### src/rtl/baccarat_dealer_fsm.sv
`default_nettype none
// ============================================================================
// Module      : baccarat_dealer_fsm
// Description : Sequences one baccarat hand. It issues the card-load strobes in
//               dealing order, applies the third-card rules and latches the
//               win lights until a new game is requested.
// Revision    : 1.0 - initial release
// ============================================================================
module baccarat_dealer_fsm (
    input  logic       slow_clock,
    input  logic       reset,
    input  logic       new_game,
    input  logic [3:0] pscore,
    input  logic [3:0] dscore,
    input  logic [3:0] pcard3,
    output logic       load_pcard1,
    output logic       load_pcard2,
    output logic       load_pcard3,
    output logic       load_dcard1,
    output logic       load_dcard2,
    output logic       load_dcard3,
    output logic       clear_cards,
    output logic       player_win_light,
    output logic       dealer_win_light,
    output logic       done
);

    localparam logic [3:0] S_P1     = 4'd0;
    localparam logic [3:0] S_D1     = 4'd1;
    localparam logic [3:0] S_P2     = 4'd2;
    localparam logic [3:0] S_D2     = 4'd3;
    localparam logic [3:0] S_EVAL   = 4'd4;
    localparam logic [3:0] S_P3     = 4'd5;
    localparam logic [3:0] S_BDEC   = 4'd6;
    localparam logic [3:0] S_D3     = 4'd7;
    localparam logic [3:0] S_RESULT = 4'd8;
    localparam logic [3:0] S_DONE   = 4'd9;
    localparam logic [3:0] S_CLR    = 4'd10;

    logic [3:0] state_q, state_d;
    logic       pwin_q, pwin_d;
    logic       dwin_q, dwin_d;
    logic [3:0] w_third_val;
    logic       w_natural;
    logic       w_banker_draws;
    logic       w_tie;

    // Face cards and empty/out-of-range codes all count as zero.
    assign w_third_val = ((pcard3 >= 4'd1) && (pcard3 <= 4'd9)) ? pcard3 : 4'd0;
    assign w_natural   = (pscore >= 4'd8) || (dscore >= 4'd8);
    assign w_tie       = (pscore == dscore);

    always_comb begin
        w_banker_draws = 1'b0;
        case (dscore)
            4'd0, 4'd1, 4'd2: w_banker_draws = 1'b1;
            4'd3:             w_banker_draws = (w_third_val != 4'd8);
            4'd4:             w_banker_draws = (w_third_val >= 4'd2) && (w_third_val <= 4'd7);
            4'd5:             w_banker_draws = (w_third_val >= 4'd4) && (w_third_val <= 4'd7);
            4'd6:             w_banker_draws = (w_third_val >= 4'd6) && (w_third_val <= 4'd7);
            default:          w_banker_draws = 1'b0;
        endcase
    end

    always_ff @(posedge slow_clock) begin
        if (reset) begin
            state_q <= S_P1;
            pwin_q  <= 1'b0;
            dwin_q  <= 1'b0;
        end else begin
            state_q <= state_d;
            pwin_q  <= pwin_d;
            dwin_q  <= dwin_d;
        end
    end

    always_comb begin
        state_d = state_q;
        pwin_d  = pwin_q;
        dwin_d  = dwin_q;
        case (state_q)
            S_P1:   state_d = S_D1;
            S_D1:   state_d = S_P2;
            S_P2:   state_d = S_D2;
            S_D2:   state_d = S_EVAL;
            S_EVAL: begin
                if (w_natural)
                    state_d = S_RESULT;
                else if (pscore <= 4'd5)
                    state_d = S_P3;
                else if (dscore <= 4'd5)
                    state_d = S_D3;
                else
                    state_d = S_RESULT;
            end
            S_P3:   state_d = S_BDEC;
            S_BDEC: state_d = w_banker_draws ? S_D3 : S_RESULT;
            S_D3:   state_d = S_RESULT;
            S_RESULT: begin
                pwin_d  = (pscore > dscore) | w_tie;
                dwin_d  = (dscore > pscore) | w_tie;
                state_d = S_DONE;
            end
            S_DONE: state_d = new_game ? S_CLR : S_DONE;
            S_CLR: begin
                pwin_d  = 1'b0;
                dwin_d  = 1'b0;
                state_d = S_P1;
            end
            default: state_d = S_P1;
        endcase
    end

    // Reset overrides the state decode so the datapath is held clear.
    always_comb begin
        load_pcard1 = 1'b0;
        load_pcard2 = 1'b0;
        load_pcard3 = 1'b0;
        load_dcard1 = 1'b0;
        load_dcard2 = 1'b0;
        load_dcard3 = 1'b0;
        clear_cards = 1'b0;
        done        = 1'b0;
        if (reset) begin
            clear_cards = 1'b1;
        end else begin
            case (state_q)
                S_P1:    load_pcard1 = 1'b1;
                S_D1:    load_dcard1 = 1'b1;
                S_P2:    load_pcard2 = 1'b1;
                S_D2:    load_dcard2 = 1'b1;
                S_P3:    load_pcard3 = 1'b1;
                S_D3:    load_dcard3 = 1'b1;
                S_DONE:  done        = 1'b1;
                S_CLR:   clear_cards = 1'b1;
                default: ;
            endcase
        end
    end

    assign player_win_light = pwin_q;
    assign dealer_win_light = dwin_q;

endmodule
`default_nettype wire

### config.mk
export PLATFORM = asap7
export DESIGN_NAME = baccarat_dealer_fsm
export DESIGN_NICKNAME = d
export VERILOG_FILES = /design/src/rtl/baccarat_dealer_fsm.sv
export SDC_FILE = /design/constraint.sdc
export NUM_CORES = 1
export LEC_CHECK = 0
export ABC_CLOCK_PERIOD_IN_PS = 310
export BUFFER_PORTS_ARGS = -buffer_cell BUFx4_ASAP7_75t_R
export CAP_MARGIN = 10
export CORE_UTILIZATION = 53
export CORNER = BC
export CTS_CLUSTER_SIZE = 14
export DETAILED_ROUTE_END_ITERATION = 10
export HOLD_SLACK_MARGIN = 15.0
export PLACE_DENSITY = 0.94
export SLEW_MARGIN = 0
export SYNTH_ARGS = -nofsm -noshare
export SYNTH_HDL_FRONTEND = slang
export SYNTH_SLANG_ARGS = --single-unit
### constraint.sdc
# times in ps, capacitances in fF
create_clock -name slow_clock -period 310 [get_ports slow_clock]
set_clock_uncertainty 5 [all_clocks]
set_input_delay 15.5 -clock slow_clock [delete_from_list [all_inputs] [get_ports slow_clock]]
set_output_delay 15.5 -clock slow_clock [all_outputs]
set_load 0.5 [all_outputs]
# After elaboration in Yosys (flattened, before gate mapping)
# Index checks and enable logic that the tools add are counted.
[classes]
reduce_logical = 9
bitwise = 2
mux = 26
magnitude_cmp = 12
eq_ne = 18
[op_table]
columns = ["cell", "n"]
rows = [
  ["4-bit one-hot mux with 10 select lines", 1],
  ["4-bit by 3-bit equality test with 1-bit output, second input constant", 7],
  ["4-bit 2-to-1 mux", 5],
  ["4-bit by 2-bit equality test with 1-bit output, second input constant", 4],
  ["1-bit 2-to-1 mux", 16],
  ["4-bit equality test, second input constant", 3],
  ["4-bit by 3-bit <= comparator with 1-bit output, second input constant", 3],
  ["4-bit by 1-bit equality test with 1-bit output, second input constant", 2],
  ["4-bit by 3-bit >= comparator with 1-bit output, second input constant", 2],
  ["4-bit >= comparator, second input constant", 2],
  ["4-bit > comparator", 2],
  ["4-bit logical NOT", 2],
  ["1-bit one-hot mux with 5 select lines", 1],
  ["4-bit equality test", 1],
  ["4-bit by 1-bit >= comparator with 1-bit output, second input constant", 1],
  ["4-bit by 2-bit >= comparator with 1-bit output, second input constant", 1],
  ["4-bit <= comparator, second input constant", 1],
  ["1-bit logical AND", 4],
  ["4-bit != test, second input constant", 1],
  ["1-bit one-hot mux with 2 select lines", 2],
  ["3-bit OR reduction", 1],
  ["2-bit 2-to-1 mux", 1],
  ["1-bit OR", 2],
  ["2-bit nonzero test", 1],
  ["1-bit logical OR", 1],
]
[word_totals]
wordCells = 70
reg_bits = 6
in_bits = 15
output_inout_bits = 10

# Depth between registers and ports, before layout
# Gate-level depths: netlist (run 1).
[depth]
ltp_word = 8
mapped_depth = 5
ltp_nobuf = 5

# Worst setup path after synthesis (run 1)
# No wires, ideal clock.
[synth_timing]
kind = "register to register"
start = "reg state_q[0]"
end = "reg pwin_q (netlist: player_win_light)"
stages_incl_launch_ff = 6
setup_slack_ps = 146.0
n_path_buf = 0
arrival_time_ps = 143.6
setup_time_ps = 15.4
t_required_ps = 289.6
cell_sequence = "DFFHQNx1 -> INVx4 -> OR3x2 -> OR2x2 -> AO221x1 -> AOI21x1"
[synth_between]
elab_chain_len = 2
word_cells_on_any_way = 4
classes_between = "eq/ne (2); mux (1); reduce/logical (1)"
[synth_rtl]
columns = ["item", "line_no", "source"]
rows = [
  ["start: declaration", "40", "logic [3:0] state_q, state_d;"],
  ["start signal: assignment", "71", "state_q <= state_d;"],
  ["4-bit equality test", "81", "case (state_q)"],
  ["1-bit one-hot mux with 2 select lines or 2-bit nonzero test (tied branches)", "n/a", ""],
  ["end signal: assignment", "72", "pwin_q <= pwin_d;"],
  ["end: declaration", "41", "logic pwin_q, pwin_d;"],
]
# Parallel ways exist; a longest one is shown, timed or not.
# A chain may end at the register's enable or synchronous reset.

# Worst setup path after layout (run 1)
[layout_timing]
start = "reg state_q[1]"
end = "out load_pcard2"
[layout_between]
elab_chain_len = 3
[layout_rtl]
columns = ["item", "line_no", "source"]
rows = [
  ["4-bit by 2-bit equality test with 1-bit output", "127", "case (state_q)"],
  ["1-bit 2-to-1 mux", "127", ""],
  ["1-bit 2-to-1 mux", "124", "if (reset) begin"],
  ["end: declaration", "17", "output logic load_pcard2,"],
]
# Every way passes these cells.

==> results of run 1 <==
[worst max-delay path, stage by stage, from the launching register on]
cell and delay (ps):
DFFHQNx1 59, INVx1 24, AND2x2 22, AND4x1 22
BUFx4 18
[cell type report]
type                       instances  area [um2]
multi-input combinational         63        6.69
fill                              98        3.95
timing repair buffer              26        2.60
sequential                         6        1.75
tap                               30       0.875
inverter                          15       0.758
clock buffer                       3       0.219
[final timing paths]
kind / startpoint / to / slack (ps) / cells past startpoint
worst max-delay path: state_q[1]$_SDFF_PP0_ / load_pcard2 / 117 / 4
worst min-delay path: reset / player_win_light$_SDFFE_PP0P_ / 19 / 4
worst max register to register: state_q[3]$_SDFF_PP0_ / state_q[1]$_SDFF_PP0_ / 132 / 4
worst min register to register: player_win_light$_SDFFE_PP0P_ / player_win_light$_SDFFE_PP0P_ / 44 / 3
[power groups by stage]
stage	sequential [mW]	combinational [mW]	clock, mW
3_5_place_dp	0.0379	0.0377	0
5_1_grt	0.0373	0.0398	0.0249
2_1_floorplan	0.0353	0.0274	0
6_report	0.0371	0.0382	0.0239
3_3_place_gp	0.0378	0.0373	0
4_1_cts	0.0371	0.0383	0.0239
[flip-flops by register name, indices dropped and copies added, names as in the netlist]
signal            flops
state_q               4
dealer_win_light      1
player_win_light      1
[routing by layer]
layer	global-route usage, %	routed length (um)
M2	13.5	69
M3	15.4	100
M4	2.20	20
M5	2.61	5
M6	0	0
M7	0	0
[logic make-up (layout without fill, tap and decap cells)]
logic type      count (synthesis)  after routing  share of synthesized area [%]
compound gates                 22             22                           27.2
xor+xnor                        2              2                           3.38
fa+ha+maj                       2              2                           2.76
buf+inv                        18             44                           11.1
flops                           6              6                           18.4
simple gates                   37             37                           37.2
[synthesized netlist by cell type, types with 2 or more instances]
library cell / count
MAJx2: 2
OR3x1: 4
AND4x2: 2
INVx1: 13
NOR2x1: 3
AND3x1: 6
DFFHQNx1: 6
AND2x2: 4
BUFx2: 2
OR2x2: 2
OAI21x1: 3
AND5x1: 2
AND4x1: 6
OA21x2: 7
AO221x1: 2
NAND2x1: 6
AO21x1: 5
[through the flow]
step	util, %	area (um2)	hold slack (ps)
after detailed placement	74.4	12.5	24.0
after floorplan	-	9.49	5.23
after global routing	76.5	12.9	19.0
final	76.5	12.9	18.7
after CTS	76.5	12.9	18.5
after global placement	74.4	12.5	23.9
[layout by cell type (no fill, tap or decap)]
master / instances
OR2x2: 2
AND2x2: 4
INVx1: 13
AND3x1: 6
OR3x1: 4
MAJx2: 2
OAI21x1: 3
INVx4: 1
NOR3x1: 1
AND4x1: 6
BUFx4: 24
AOI22x1: 1
OA31x2: 1
XOR2x2: 1
INVx5: 1
AND4x2: 2
DFFHQNx1: 6
AND5x1: 2
NOR2x1: 3
AOI21x1: 1
BUFx2: 5
OAI22x1: 1
XNOR2x2: 1
OR3x2: 1
NAND2x1: 6
AO221x1: 2
AO221x2: 1
AO21x1: 5
OA21x2: 7
==> report_table.html, run 1 <==
<table>
<tr><th>Metric</th><th>Value</th></tr>
<tr><th colspan="2">Status</th></tr>
<tr><td>Status</td><td>complete, no violations</td></tr>
<tr><th colspan="2">Die</th></tr>
<tr><td>Total core area</td><td>16.8 um2</td></tr>
<tr><td>Starting utilization of the core area</td><td>56.4%</td></tr>
<tr><td>Die Y-Extent</td><td>6.23 um</td></tr>
<tr><td>Top-level port count</td><td>25</td></tr>
<tr><td>Total number of placement rows</td><td>15</td></tr>
<tr><td>DIE WIDTH</td><td>6.23 um</td></tr>
<tr><td>Die Outline Area</td><td>38.8 um2</td></tr>
<tr><th colspan="2">Setup path</th></tr>
<tr><td>CP Max Fanout</td><td>11</td></tr>
<tr><td>CP Class</td><td>reg2out</td></tr>
<tr><td>Kind of end point of the critical path</td><td>output port</td></tr>
<tr><td>Worst Setup Start Kind</td><td>flip-flop</td></tr>
<tr><td>Required time reported for the critical path endpoint</td><td>290 ps</td></tr>
<tr><td>Worst Path Arrival</td><td>172 ps</td></tr>
<tr><th colspan="2">Yosys</th></tr>
<tr><td>Cell variety after synth</td><td>29</td></tr>
<tr><td>Main synth FF type</td><td>DFFHQNx1</td></tr>
<tr><td>Net count after synthesis</td><td>102</td></tr>
<tr><td>Share of synthesized registers carrying an async set or reset</td><td>0%</td></tr>
<tr><td>Number of instances in the synthesized netlist</td><td>87</td></tr>
<tr><td>Most area-hungry cell type in the Yosys netlist</td><td>DFFHQNx1</td></tr>
<tr><td>Cell area after synthesis</td><td>9.49 um2</td></tr>
<tr><td>Synthesis-stage register bit count</td><td>6</td></tr>
<tr><td>Fraction of the yosys area taken by sequential cells</td><td>18.4%</td></tr>
<tr><td>Share of the synthesized area in the top cell type</td><td>18.4%</td></tr>
<tr><td>Mean instance size in the synthesized netlist</td><td>0.109 um2</td></tr>
<tr><td>Yosys warnings</td><td>1</td></tr>
<tr><td>Biggest area contributors in the synthesized netlist</td><td>DFFHQNx1 (18%), OA21x2 (7.5%), AND4x1 (6.5%)</td></tr>
<tr><th colspan="2">Timing</th></tr>
<tr><td>Number of failing hold endpoints at the final stage</td><td>0</td></tr>
<tr><td>Fin worst setup slack</td><td>117 ps</td></tr>
<tr><td>Unrepaired setup endpoints after global routing</td><td>false</td></tr>
<tr><td>Final number of setup-violating endpoints</td><td>0</td></tr>
<tr><td>Maximum operating frequency</td><td>5.19 GHz</td></tr>
<tr><td>Final number of max-transition violations</td><td>0</td></tr>
<tr><td>Slew at the pin with the worst max-slew slack</td><td>80.7 ps</td></tr>
<tr><td>Final period utilization</td><td>62.2%</td></tr>
<tr><td>Final critical delay including setup and external delays</td><td>193 ps</td></tr>
<tr><td>Slew margin rel.</td><td>74.8%</td></tr>
<tr><td>Aggregate negative setup slack</td><td>0 ps</td></tr>
<tr><th colspan="2">Routing</th></tr>
<tr><td>Mean routed wirelength per cell</td><td>1.36 um</td></tr>
<tr><td>Post-Route WL</td><td>195 um</td></tr>
<tr><td>Number of DRC violations after detailed-routing iteration 0</td><td>15</td></tr>
<tr><td>Residual antenna-violating net count after detailed routing</td><td>0</td></tr>
<tr><td>Via density</td><td>5.97</td></tr>
<tr><td>Number of vias in the routed layout</td><td>853</td></tr>
<tr><td>Post-route DRC</td><td>0</td></tr>
<tr><td>First-pass iteration count of the detailed router</td><td>4</td></tr>
<tr><th colspan="2">Power and ir drop</th></tr>
<tr><td>Gate power share</td><td>38.5%</td></tr>
<tr><td>Net switching power</td><td>31.7 uW</td></tr>
<tr><td>Share of total power in sequential cells</td><td>37.4%</td></tr>
<tr><td>Share of power burned in the clock network</td><td>24.1%</td></tr>
<tr><td>Power per Cell Area</td><td>7700 nW/um2</td></tr>
<tr><td>Leakage power</td><td>8.47 nW</td></tr>
<tr><td>Power consumption</td><td>99.2 uW</td></tr>
<tr><td>VDD IR-drop max</td><td>2.34 mV</td></tr>
<tr><td>Net switching fraction of the power</td><td>32.0%</td></tr>
<tr><td>Internal Pwr Total</td><td>67.4 uW</td></tr>
<tr><th colspan="2">Finish</th></tr>
<tr><td>Layout-stage area growth over the synthesis result</td><td>35.8%</td></tr>
<tr><td>Total number of nets in the final design</td><td>130</td></tr>
<tr><td>Final Non-Filler Cells</td><td>143</td></tr>
<tr><td>Antenna diode count</td><td>0</td></tr>
<tr><td>Share of cells above drive strength 1</td><td>46.9%</td></tr>
<tr><th colspan="2">Hold path</th></tr>
<tr><td>Class of the tightest hold or removal check</td><td>in2reg</td></tr>
<tr><th colspan="2">Clock tree</th></tr>
<tr><td>CTS tree</td><td>done</td></tr>
<tr><td>Max H-tree Level</td><td>1</td></tr>
<tr><td>Longest Clk Path Bufs</td><td>2</td></tr>
<tr><td>Cts repair resizes</td><td>0</td></tr>
<tr><td>Clock root buffer master</td><td>BUFx2</td></tr>
<tr><td>TritonCTS Buffers</td><td>3</td></tr>
<tr><td>Insertion delay of the later-clocked pin in the worst-skew pair</td><td>26 ps</td></tr>
<tr><td>Cts hold-fix bufs</td><td>2</td></tr>
<tr><td>Clock edge transition at the registers on the reported setup and hold paths</td><td>11 ps</td></tr>
<tr><td>Post-CTS setup buffers</td><td>0</td></tr>
<tr><td>Clock Sinks</td><td>6</td></tr>
<tr><th colspan="2">Run</th></tr>
<tr><td>Max-capacitance violation count</td><td>0</td></tr>
<tr><th colspan="2">Place</th></tr>
<tr><td>Pre-CTS setup slack</td><td>128 ps</td></tr>
<tr><td>HPWL reported at the end of detailed placement</td><td>168 um</td></tr>
<tr><td>Count of placed standard cells including taps</td><td>138</td></tr>
<tr><td>RePlAce Congestion</td><td>0.494</td></tr>
<tr><td># port buffers</td><td>24</td></tr>
<tr><th colspan="2">Global route</th></tr>
<tr><td>GRT Total Usage</td><td>6.99%</td></tr>
<tr><td>Vias in the first global route</td><td>845</td></tr>
<tr><td>Global-route wire length before repair</td><td>340 um</td></tr>
<tr><td>Global-route congestion overflow total</td><td>0</td></tr>
<tr><td>Maximum number of pins on one net before global-route repair</td><td>17</td></tr>
</table>
Note: power is estimated with default switching activity, not from simulation.
==> inputs of run 2 (changes only) <==
ABC_AREA = 1   (was unset)
ABC_CLOCK_PERIOD_IN_PS = 190   (was 310)
CORE_UTILIZATION = 52   (was 53)
PLACE_DENSITY = 0.91   (was 0.94)
clock period = 190 ps   (was 310 ps; I/O delays follow)
==> report_table.html, run 2 <==
<table>
<tr><th>Metric</th><th>Value</th></tr>
<tr><th colspan="2">Routing</th></tr>
<tr><td>Mean routed wirelength per cell</td><td>1.22 um</td></tr>
<tr><td>Number of vias in the routed layout</td><td>877</td></tr>
<tr><td>Post-route DRC</td><td>0</td></tr>
<tr><td>Post-Route WL</td><td>206 um</td></tr>
<tr><td>M3 routed wirelength</td><td>110 um</td></tr>
<tr><td>Via density</td><td>5.19</td></tr>
<tr><td>Wire length on M2</td><td>69 um</td></tr>
<tr><td>Residual antenna-violating net count after detailed routing</td><td>0</td></tr>
<tr><td>First-pass iteration count of the detailed router</td><td>2</td></tr>
<tr><td>M4 wire len</td><td>19 um</td></tr>
<tr><td>Number of DRC violations after detailed-routing iteration 0</td><td>13</td></tr>
<tr><th colspan="2">Yosys</th></tr>
<tr><td>Share of the synthesized area in the top cell type</td><td>15.3%</td></tr>
<tr><td>Cell area after synthesis</td><td>11.4 um2</td></tr>
<tr><td>Number of instances in the synthesized netlist</td><td>106</td></tr>
<tr><td>Yosys warnings</td><td>1</td></tr>
<tr><td>Mean instance size in the synthesized netlist</td><td>0.108 um2</td></tr>
<tr><td>Most numerous cell in the Yosys netlist</td><td>NOR2x1</td></tr>
<tr><td>Biggest area contributors in the synthesized netlist</td><td>DFFHQNx1 (15%), NOR2x1 (11%), NAND2x1 (9.9%)</td></tr>
<tr><td>Net count after synthesis</td><td>121</td></tr>
<tr><td>Cell variety after synth</td><td>26</td></tr>
<tr><td>Most common library cells after synthesis</td><td>NOR2x1 (14), INVx1 (13), NAND2x1 (13), AND2x2 (10), AOI21x1 (9)</td></tr>
<tr><td>Share of synthesized registers carrying an async set or reset</td><td>0%</td></tr>
<tr><td>Synthesis-stage register bit count</td><td>6</td></tr>
<tr><td>Main synth FF type</td><td>DFFHQNx1</td></tr>
<tr><td>Fraction of the yosys area taken by sequential cells</td><td>15.3%</td></tr>
<tr><td>Most area-hungry cell type in the Yosys netlist</td><td>DFFHQNx1</td></tr>
<tr><th colspan="2">Setup path</th></tr>
<tr><td>CP max stage cell</td><td>DFFHQNx1</td></tr>
<tr><td>CP Class</td><td>reg2out</td></tr>
<tr><td>CP Max Fanout</td><td>6</td></tr>
<tr><td>Required time reported for the critical path endpoint</td><td>176 ps</td></tr>
<tr><td>Cell-by-cell trace of the critical path</td><td>INVx5 -&gt; NOR2x2 -&gt; AND3x1 -&gt; AND2x2 -&gt; BUFx4</td></tr>
<tr><td>Worst Path Arrival</td><td>170 ps</td></tr>
<tr><td>Worst Setup Start Kind</td><td>flip-flop</td></tr>
<tr><td>R2R depth</td><td>8</td></tr>
<tr><td>Crit path largest cell delay</td><td>61 ps</td></tr>
<tr><td>Kind of end point of the critical path</td><td>output port</td></tr>
<tr><th colspan="2">Power and ir drop</th></tr>
<tr><td>VDD IR-drop max</td><td>4.57 mV</td></tr>
<tr><td>Leakage power</td><td>9.60 nW</td></tr>
<tr><td>Power per Cell Area</td><td>11,500 nW/um2</td></tr>
<tr><th colspan="2">Clock tree</th></tr>
<tr><td>Insertion delay of the later-clocked pin in the worst-skew pair</td><td>27 ps</td></tr>
<tr><td>Clock edge transition at the registers on the reported setup and hold paths</td><td>10 ps</td></tr>
<tr><td>Longest Clk Path Bufs</td><td>2</td></tr>
<tr><td>Clock root buffer master</td><td>BUFx2</td></tr>
<tr><td>TritonCTS Buffers</td><td>3</td></tr>
<tr><td>CTS tree</td><td>done</td></tr>
<tr><td>Max H-tree Level</td><td>1</td></tr>
<tr><td>Clock Sinks</td><td>6</td></tr>
<tr><td>Cts repair resizes</td><td>0</td></tr>
<tr><th colspan="2">Timing</th></tr>
<tr><td>Final period utilization</td><td>97.1%</td></tr>
<tr><td>Final number of max-transition violations</td><td>0</td></tr>
<tr><td>Maximum operating frequency</td><td>5.42 GHz</td></tr>
<tr><td>Aggregate negative setup slack</td><td>0 ps</td></tr>
<tr><td>Slew at the pin with the worst max-slew slack</td><td>59.9 ps</td></tr>
<tr><td>Slew margin rel.</td><td>81.3%</td></tr>
<tr><td>Unrepaired setup endpoints after global routing</td><td>false</td></tr>
<tr><td>Number of failing hold endpoints at the final stage</td><td>0</td></tr>
<tr><td>Final critical delay including setup and external delays</td><td>185 ps</td></tr>
<tr><td>Final number of setup-violating endpoints</td><td>0</td></tr>
<tr><th colspan="2">Finish</th></tr>
<tr><td>Largest register by flop count</td><td>state_q</td></tr>
<tr><td>Most common library cell in the layout ignoring fill and taps</td><td>BUFx4</td></tr>
<tr><td>Max reg flops</td><td>4</td></tr>
<tr><td>Layout-stage area growth over the synthesis result</td><td>32.0%</td></tr>
<tr><td>Area taken by multi-input logic gates</td><td>8.28 um2</td></tr>
<tr><td>Leading cell types in the layout, fill and taps excluded</td><td>BUFx4 (24), NOR2x1 (14), INVx1 (13), NAND2x1 (13), AND2x2 (10)</td></tr>
<tr><td>Final core utilization</td><td>70.9%</td></tr>
<tr><td>Number of filler instances in the final layout</td><td>128</td></tr>
<tr><td>Total number of nets in the final design</td><td>152</td></tr>
<tr><td>Final Non-Filler Cells</td><td>169</td></tr>
<tr><td>Share of cells above drive strength 1</td><td>43.0%</td></tr>
<tr><td>Flip-flop and latch area</td><td>1.75 um2</td></tr>
<tr><td>Antenna diode count</td><td>0</td></tr>
<tr><th colspan="2">Die</th></tr>
<tr><td>Die Y-Extent</td><td>6.69 um</td></tr>
<tr><td>Top-level port count</td><td>25</td></tr>
<tr><td>DIE WIDTH</td><td>6.69 um</td></tr>
<tr><td>Total core area</td><td>21.3 um2</td></tr>
<tr><td>Total number of placement rows</td><td>17</td></tr>
<tr><td>Starting utilization of the core area</td><td>53.7%</td></tr>
<tr><td>Die Outline Area</td><td>44.8 um2</td></tr>
<tr><th colspan="2">Hold path</th></tr>
<tr><td>Class of the tightest hold or removal check</td><td>in2reg</td></tr>
<tr><td>Count of cells along the worst hold path</td><td>5</td></tr>
<tr><th colspan="2">Global route</th></tr>
<tr><td>Most congested layer reported by global routing</td><td>M3</td></tr>
<tr><td>Global-route wire length before repair</td><td>361 um</td></tr>
<tr><td>Maximum number of pins on one net before global-route repair</td><td>7</td></tr>
<tr><td>Global-route congestion overflow total</td><td>0</td></tr>
<tr><td>GRT Total Usage</td><td>6.40%</td></tr>
<tr><td>GR Layer Usage M3</td><td>15.1%</td></tr>
<tr><td>Routing usage on M4</td><td>2.92%</td></tr>
<tr><td>M2 capacity usage during global routing</td><td>10.4%</td></tr>
<tr><td>Vias in the first global route</td><td>917</td></tr>
<tr><th colspan="2">Status</th></tr>
<tr><td>Status</td><td>complete, no violations</td></tr>
<tr><th colspan="2">Place</th></tr>
<tr><td>HPWL reported at the end of detailed placement</td><td>191 um</td></tr>
<tr><td>RePlAce Congestion</td><td>0.471</td></tr>
<tr><td># port buffers</td><td>24</td></tr>
<tr><td>Count of placed standard cells including taps</td><td>161</td></tr>
<tr><th colspan="2">Run</th></tr>
<tr><td>Max-capacitance violation count</td><td>0</td></tr>
</table>
==> run 2: cell types whose count changed after synthesis, sizes merged, moves of 7 or more <==
cell,before,now
AOI21,1,9
OA21,7,0
AND2,4,13
AND4,8,1
NAND2,6,14
NOR2,3,16
==> run 2: final cells by class <==
| class | instances | area share (%) |
|---|---|---|
| flip-flops and latches | 6 | 11.6 |
| multi-input cells | 78 | 54.8 |
| well taps | 34 | 6.56 |
| inverters | 19 | 6.95 |
| repair buffers | 29 | 18.6 |
| clock buffers | 3 | 1.45 |
==> run 2: stage by stage <==
step / worst slack, ps / cell area (um2) / total power [mW] / hold WS (ps)
global route: 1.75 / 15.1 / 0.179 / 15.8
CTS: 6.33 / 15.1 / 0.174 / 15.2
floorplan: 46.1 / 11.4 / 0.113 / 18.7
finish: 5.48 / 15.1 / 0.174 / 14.8
global placement: 35.1 / 14.5 / 0.132 / 21.2
detailed placement: 32.2 / 14.5 / 0.134 / 21.5
==> run 2: worst max-delay path, delay by kind of cell, from the launching register on <==
| kind | cells | cell delay [ps] |
|---|---|---|
| and+or+nand+nor | 3 | 54 |
| buffers and inverters | 2 | 27 |
| DFF | 1 | 61 |
==> run 2: worst paths after layout <==
path              slack, ps                             to                     startpoint
setup / recovery          5                    load_dcard3          state_q[3]$_SDFF_PP0_
hold reg to reg          41  player_win_light$_SDFFE_PP0P_  player_win_light$_SDFFE_PP0P_
hold / removal           15          state_q[3]$_SDFF_PP0_                      dscore[3]
setup reg to reg         22          state_q[0]$_SDFF_PP0_          state_q[3]$_SDFF_PP0_
==> run 2: repair_timing <==
| item | in CTS | in global routing |
|---|---|---|
| hold buffers | 5 | 0 |
| hold endpoints to repair | 6 | 0 |
| setup buffers | 0 | 0 |
==> run 2: routing by layer <==
| metal | vias to the layer above | part of all wire [%] |
|---|---|---|
| M7 | - | 0 |
| M2 | 446 | 33 |
| M3 | 32 | 53 |
| M4 | 9 | 9.2 |
| M6 | 0 | 0 |
| M5 | 0 | 2.9 |
| M1 | 390 | - |
==> run 2: cell families after synthesis <==
| group | count (synthesis) | synth area share, % |
|---|---|---|
| buf+inv | 22 | 12.4 |
| xor+xnor | 2 | 2.80 |
| compound gates | 24 | 24.1 |
| simple gates | 52 | 45.5 |
| flops | 6 | 15.3 |
==> run 2: power by group <==
| part | switching [mW] | total (mW) | internal [mW] | leakage (nW) |
|---|---|---|---|---|
| combinational | 0.0409 | 0.0788 | 0.0380 | 8.49 |
| clock | 0.0178 | 0.0388 | 0.0210 | 0.130 |
| sequential | 0.00465 | 0.0561 | 0.0514 | 0.978 |
